[config.mk]
export PLATFORM = ihp-sg13g2
export DESIGN_NAME = pipe_addn
export DESIGN_NICKNAME = d
export VERILOG_FILES = /design/src/rtl/pipe_addn.sv
export SDC_FILE = /design/constraint.sdc
export NUM_CORES = 2
export LEC_CHECK = 0
export ABC_AREA = 1
export BUFFER_PORTS_ARGS = -buffer_cell sg13g2_buf_2
export CAP_MARGIN = 30
export CORE_MARGIN = 22
export CORE_UTILIZATION = 35
export DETAILED_ROUTE_END_ITERATION = 8
export PLACE_DENSITY_LB_ADDON = 0.08
export SYNTH_ARGS = -nofsm -noshare
export SYNTH_HDL_FRONTEND = slang
export SYNTH_SLANG_ARGS = --single-unit
[constraint.sdc]
create_clock -name clock -period 13.9 [get_ports clock]
set_clock_uncertainty 0.15 [all_clocks]
set_input_delay 2.78 -clock clock [delete_from_list [all_inputs] [get_ports clock]]
set_output_delay 2.78 -clock clock [all_outputs]
set_load 0.01 [all_outputs]
[src/rtl/pipe_addn.sv]
// pipe_addn: sliding-window sum of the last N float samples through a pipelined adder tree
module float_add #(
  parameter int LAT = 7
) (
  input  logic        clock,
  input  logic        aclr,
  input  logic        clk_en,
  input  logic [31:0] a,
  input  logic [31:0] b,
  output logic [31:0] result
);
  logic [31:0] x, y, r;
  logic [7:0] ex, ey, d;
  logic [26:0] mx, my, myy, n;
  logic [27:0] s;
  logic [9:0] e;
  logic [4:0] lz, sa;
  logic [24:0] rm;
  logic sub, up;
  logic [31:0] pipe [LAT];
  // align, add/subtract, normalise and round-to-nearest-even; x always has the larger magnitude
  always_comb begin
    x = (a[30:0] >= b[30:0]) ? a : b;
    y = (a[30:0] >= b[30:0]) ? b : a;
    ex = (x[30:23] == 8'd0) ? 8'd1 : x[30:23];
    ey = (y[30:23] == 8'd0) ? 8'd1 : y[30:23];
    mx = {|x[30:23], x[22:0], 3'b000};
    my = {|y[30:23], y[22:0], 3'b000};
    d = ex - ey;
    myy = (d > 8'd26) ? {26'd0, |my} : ((my >> d) | {26'd0, |(my & ((27'd1 << d) - 27'd1))});
    sub = x[31] ^ y[31];
    s = sub ? {1'b0, mx} - {1'b0, myy} : {1'b0, mx} + {1'b0, myy};
    lz = 5'd27;
    for (int i = 0; i < 27; i++) if (s[i]) lz = 5'(26 - i);
    e = {2'b00, ex};
    n = s[26:0];
    sa = 5'd0;
    if (s[27]) begin
      n = s[27:1] | {26'd0, s[0]};
      e = e + 10'd1;
    end else begin
      sa = ({5'd0, lz} < e - 10'd1) ? lz : 5'(e - 10'd1);
      n = s[26:0] << sa;
      e = e - {5'd0, sa};
    end
    up = n[2] & (|n[1:0] | n[3]);
    rm = {1'b0, n[26:3]} + {24'd0, up};
    if (rm[24]) begin
      rm = {1'b0, rm[24:1]};
      e = e + 10'd1;
    end
    r = {x[31], (rm[23] ? e[7:0] : 8'd0), rm[22:0]};
    if (e >= 10'd255) r = {x[31], 8'hFF, 23'd0};
    if (s == 28'd0) r = {x[31] & y[31], 31'd0};
    if (x[30:23] == 8'hFF) r = (x[22:0] != 23'd0 || (y[30:23] == 8'hFF && sub)) ? 32'h7FC00000 : x;
  end
  // LAT-deep result pipeline; the adder's whole latency lives here
  always_ff @(posedge clock or posedge aclr)
    if (aclr) for (int i = 0; i < LAT; i++) pipe[i] <= 32'h0;
    else if (clk_en) begin
      pipe[0] <= r;
      for (int i = 1; i < LAT; i++) pipe[i] <= pipe[i-1];
    end
  assign result = pipe[LAT-1];
endmodule

module pipe_addn #(
  parameter int N        = 3,
  parameter int FADD_LAT = 7,
  parameter int PARTIAL  = 0
) (
  input  logic                     clock,
  input  logic                     aclr_n,
  input  logic                     clk_en,
  input  logic                     clear,
  input  logic                     in_valid,
  input  logic [31:0]              in,
  output logic                     out_valid,
  output logic [31:0]              result,
  output logic [$clog2(N+1)-1:0]   fill
);
  localparam int D  = $clog2(N);
  localparam int TL = D * FADD_LAT;
  localparam int FW = $clog2(N + 1);
  function automatic int cnt(int l);
    return (N + (1 << l) - 1) >> l;
  endfunction
  logic [31:0] win [N];
  logic [FW-1:0] fill_next;
  logic tok_in;
  logic [TL:0] tok;
  // fill after this edge; a clear restarts the count from the sample loaded alongside it
  always_comb begin
    fill_next = clear ? FW'(in_valid) : (!in_valid || fill == FW'(N)) ? fill : fill + 1'b1;
    tok_in = in_valid & (PARTIAL != 0 || fill_next == FW'(N));
  end
  // sample window shift register; clear empties it but still captures a coincident sample
  always_ff @(posedge clock or negedge aclr_n)
    if (!aclr_n) for (int i = 0; i < N; i++) win[i] <= 32'h0;
    else if (clk_en) begin
      if (clear) begin
        for (int i = 0; i < N; i++) win[i] <= 32'h0;
        if (in_valid) win[0] <= in;
      end else if (in_valid) begin
        win[0] <= in;
        for (int i = 1; i < N; i++) win[i] <= win[i-1];
      end
    end
  // level l holds ceil(N/2^l) nodes; an unpaired node rides a delay line matching one adder
  for (genvar l = 0; l <= D; l++) begin : lvl
    logic [31:0] v [N];
    for (genvar j = 0; j < N; j++) begin : nd
      if (l == 0) begin : leaf
        assign v[j] = win[j];
      end else if (2*j + 1 < cnt(l-1)) begin : add
        float_add #(.LAT(FADD_LAT)) u_add (
          .clock  (clock),
          .aclr   (~aclr_n),
          .clk_en (clk_en),
          .a      (lvl[l-1].v[2*j]),
          .b      (lvl[l-1].v[2*j+1]),
          .result (v[j])
        );
      end else if (2*j < cnt(l-1)) begin : byp
        logic [31:0] dl [FADD_LAT];
        // bypass delay keeps the odd operand aligned with its paired neighbours
        always_ff @(posedge clock or negedge aclr_n)
          if (!aclr_n) for (int i = 0; i < FADD_LAT; i++) dl[i] <= 32'h0;
          else if (clk_en) begin
            dl[0] <= lvl[l-1].v[2*j];
            for (int i = 1; i < FADD_LAT; i++) dl[i] <= dl[i-1];
          end
        assign v[j] = dl[FADD_LAT-1];
      end else begin : nil
        assign v[j] = 32'h0;
      end
    end
  end
  // fill count, valid tokens travelling alongside the tree, and the output register
  always_ff @(posedge clock or negedge aclr_n)
    if (!aclr_n) begin
      fill <= '0;
      tok <= '0;
      out_valid <= 1'b0;
      result <= 32'h0;
    end else if (clk_en) begin
      fill <= fill_next;
      tok <= clear ? {{TL{1'b0}}, tok_in} : {tok[TL-1:0], tok_in};
      out_valid <= !clear && tok[TL];
      result <= lvl[D].v[0];
    end
endmodule

==> results.py <==
metrics = {
    "die": {
        "start_util_pct": 35.3,
        "nWellTaps": 0,
        "ios": 72,
        "die_w_um": 559,
        "rows": 135,
        "die_y_um": 559,
        "die_area_sq_um": 312000,
        "core_sq_um": 263000,
    },
    "worst_hold_path": {
        "hp-class": "reg -> reg",
    },
    "drt": {
        "drt_pre_antenna_iters": 5,
        "wl_per_cell_um": 28.2,
        "drc_errors": 0,
        "drt-initial-drc-count": 1934,
        "routed_wirelength_um": 186000,
        "avgViaCountPerCell": 6.16,
        "route.antenna.remaining_nets": 0,
        "routed-via-count": 40700,
    },
    "clocking": {
        "clk_latency_ns": 0.39,
        "cts.sinks": 818,
        "numCtsBuffers": 120,
        "clkSlewWorstSetupHoldPaths_ns": 0.02,
        "cts_buffer_depth": 3,
        "root_buffer": "buf_16",
        "cts_tree": "built",
        "cts_max_level": 4,
    },
    "timing": {
        "relSlewSlack_pct": 71.3,
        "fin_crit_ns": 12.25,
        "final_max_slew_viol_count": 0,
        "hold_viol": 0,
        "post-route-period-util_pct": 88.1,
        "rsz0062_at_grt": "false",
        "fanout_violations": 1,
        "tns_ns": 0,
        "fmax_mhz": 81.7,
        "setup_viol": 0,
        "hold_ws_ns": 0.120,
        "worstMarginPinSlew_ns": 0.719,
    },
    "outcome": {
        "status": "finished, violations left",
        "violations": "fanout limit",
    },
    "logic_synthesis": {
        "syn_nets": 6363,
        "ys_seq_area_share_pct": 43.2,
        "syn-instance-count": 6326,
        "synth.avg_cell_area_sq_um": 14.7,
        "yosysWarnings": 1,
        "synth_area_sq_um": 92700,
        "ys.flop_type": "dfrbpq_1",
        "ys_types": 45,
        "ys_ff_latch": 818,
    },
    "final_layout": {
        "antenna_cells": 0,
        "fin_nets": 6629,
        "layout_commonest_cell": "nand2_1",
        "drive_gt1_share_pct": 13.1,
        "fillCellCount": 17100,
        "area_growth_pct": 3.37,
        "stdcell_count": 6602,
        "most-common-layout-cells": "nand2_1, dfrbpq_1, o21ai_1, inv_1, nor2_1",
        "final_area_sq_um": 95900,
    },
    "critical_path": {
        "worst_path_most_repeated_cell": "nand2_2",
        "critPathRequiredTime_ns": 14.02,
        "cp_slowest_cell": "nand3_1",
        "path_max_fanout": 8,
        "critical_path_class": "reg -> reg",
        "cp.arrival_ns": 12.37,
        "end_kind": "flop",
        "critPathMaxStageDelay_ns": 0.58,
        "worst_setup_path_start_kind": "flop",
    },
    "pwr": {
        "power_density_nw_per_um2": 120,
        "ir_drop_v": 0.00549,
        "p_leak_nw": 10900,
    },
    "grt": {
        "antenna_found_initial": 1,
        "grt_pass1_vias": 42000,
        "globalRouteOverflowTotal": 0,
        "grt_max_degree": 17,
        "track_usage_pct": 7.64,
        "grt_first_pass_wirelength_um": 288000,
    },
    "placement": {
        "numPlacedInstances": 6464,
        "hpwl_um": 152000,
        "place_area_sq_um": 89900,
        "place.gp.congestion": 0.488,
        "io_buffers": 71,
    },
    "job": {
        "cap_viol_max_count": 0,
    },
}
-- stage by stage --
| step | setup slack, ns | power (mW) | utilization, % |
|---|---|---|---|
| global route | 0.346 | 12.3 | 36.5 |
| global placement | 1.24 | 9.51 | 34.2 |
| floorplan | 5.53 | 8.59 | - |
| finish | 1.65 | 11.5 | 36.5 |
| CTS | 1.20 | 11.6 | 36.5 |
| detailed placement | 1.19 | 9.48 | 34.2 |
-- flip-flops by register name, summed over array words and instances, names as in the netlist --
| signal | count |
|---|---|
| lvl.nd.add.u_add.result | 64 |
| lvl.v | 96 |
| fill | 2 |
| lvl.nd.byp.dl | 224 |
| lvl.nd.add.u_add.pipe | 384 |
| out_valid | 1 |
| tok | 15 |
| result | 32 |
-- cell type report --
| class | count | area, sq um | area share, % |
|---|---|---|---|
| Clock buffer | 130 | 5880 | 6.13 |
| Clock inverter | 2 | 12.7 | 0.0132 |
| Inverter | 720 | 4410 | 4.60 |
| Multi-Input combinational cell | 4330 | 41000 | 42.7 |
| Sequential cell | 818 | 40100 | 41.8 |
| Timing Repair Buffer | 602 | 4530 | 4.73 |
-- metal layers --
metal / up-vias / routed length, um / GRT usage, %
Metal2: 18500 / 98000 / 18.6
Metal4: 4 / 5290 / 0.144
Metal3: 603 / 82800 / 12.4
Metal5: - / 11 / 0
Metal1: 21500 / - / -
-- cells by family after synthesis --
| logic type | Yosys count | share of synthesized area, % |
|---|---|---|
| buffers and inverters | 1178 | 12.6 |
| multiplexers | 240 | 4.72 |
| flip-flops | 818 | 43.2 |
| XOR/XNOR | 109 | 1.71 |
| AND/OR/NAND/NOR | 2695 | 24.5 |
| AO/OA/AOI/OAI | 1286 | 13.3 |
-- power by group --
part	internal, mW	total (mW)	switching (mW)
combinational	1.77	5.32	3.56
sequential	3.95	4.14	0.188
clock	1.35	2.06	0.701
-- critical path: cells and delay by family (launching register included) --
kind                   cells  cell delay (ns)
and+or+nand+nor           69             8.40
AOI/OAI and AO/OA         12             1.42
DFF                        1             0.19
buffers and inverters     16             1.98
-- cells in the mapped netlist (18+ instances only) --
cell,number,area share [%]
nand2_2,335,3.9
a21oi_2,53,0.83
a21oi_1,382,3.7
nand2b_1,64,0.63
buf_16,52,2.5
o21ai_1,730,7.1
buf_8,99,2.5
and2_1,21,0.21
nor2_1,593,4.6
nand3_1,249,2.4
xnor2_1,80,1.3
nor2_2,89,1.0
mux2_1,230,4.5
a221oi_1,20,0.31
buf_1,238,1.9
nor2b_2,23,0.32
nor3_2,18,0.32
dfrbpq_1,818,43
inv_4,27,0.32
nand4_1,77,0.90
inv_1,611,3.6
nand2_1,1089,8.5
nor3_1,38,0.37
buf_4,44,0.69
buf_2,24,0.23
xor2_1,29,0.45
inv_2,72,0.56
a22oi_1,76,0.89
nor2b_1,45,0.44
a21o_1,25,0.34
-- repair_timing --
action	in CTS	in global routing
hold buffers	3	0
setup endpoints to repair	0	8
resized for setup	0	0
endpoints found under the hold margin	3	0
setup buffers	0	3
-- final timing paths --
path	from	endpoint	slack (ns)	cells after the start
hold / removal	lvl[1].nd[0].add.u_add.pipe[109]	lvl[1].nd[0].add.u_add.pipe[77]	0.12	2
setup / recovery	lvl[1].nd[0].add.u_add.result[26]	lvl[2].nd[0].add.u_add.pipe[197]	1.65	97
min in group asynchronous	aclr_n	lvl[0].v[82]	2.54	1
max in group asynchronous	aclr_n	lvl[2].nd[0].add.u_add.pipe[42]	8.90	9
setup reg to reg	lvl[1].nd[0].add.u_add.result[26]	lvl[2].nd[0].add.u_add.pipe[197]	1.65	97
hold reg to reg	lvl[1].nd[0].add.u_add.pipe[109]	lvl[1].nd[0].add.u_add.pipe[77]	0.12	2
(Power assumes the default switching activity.)
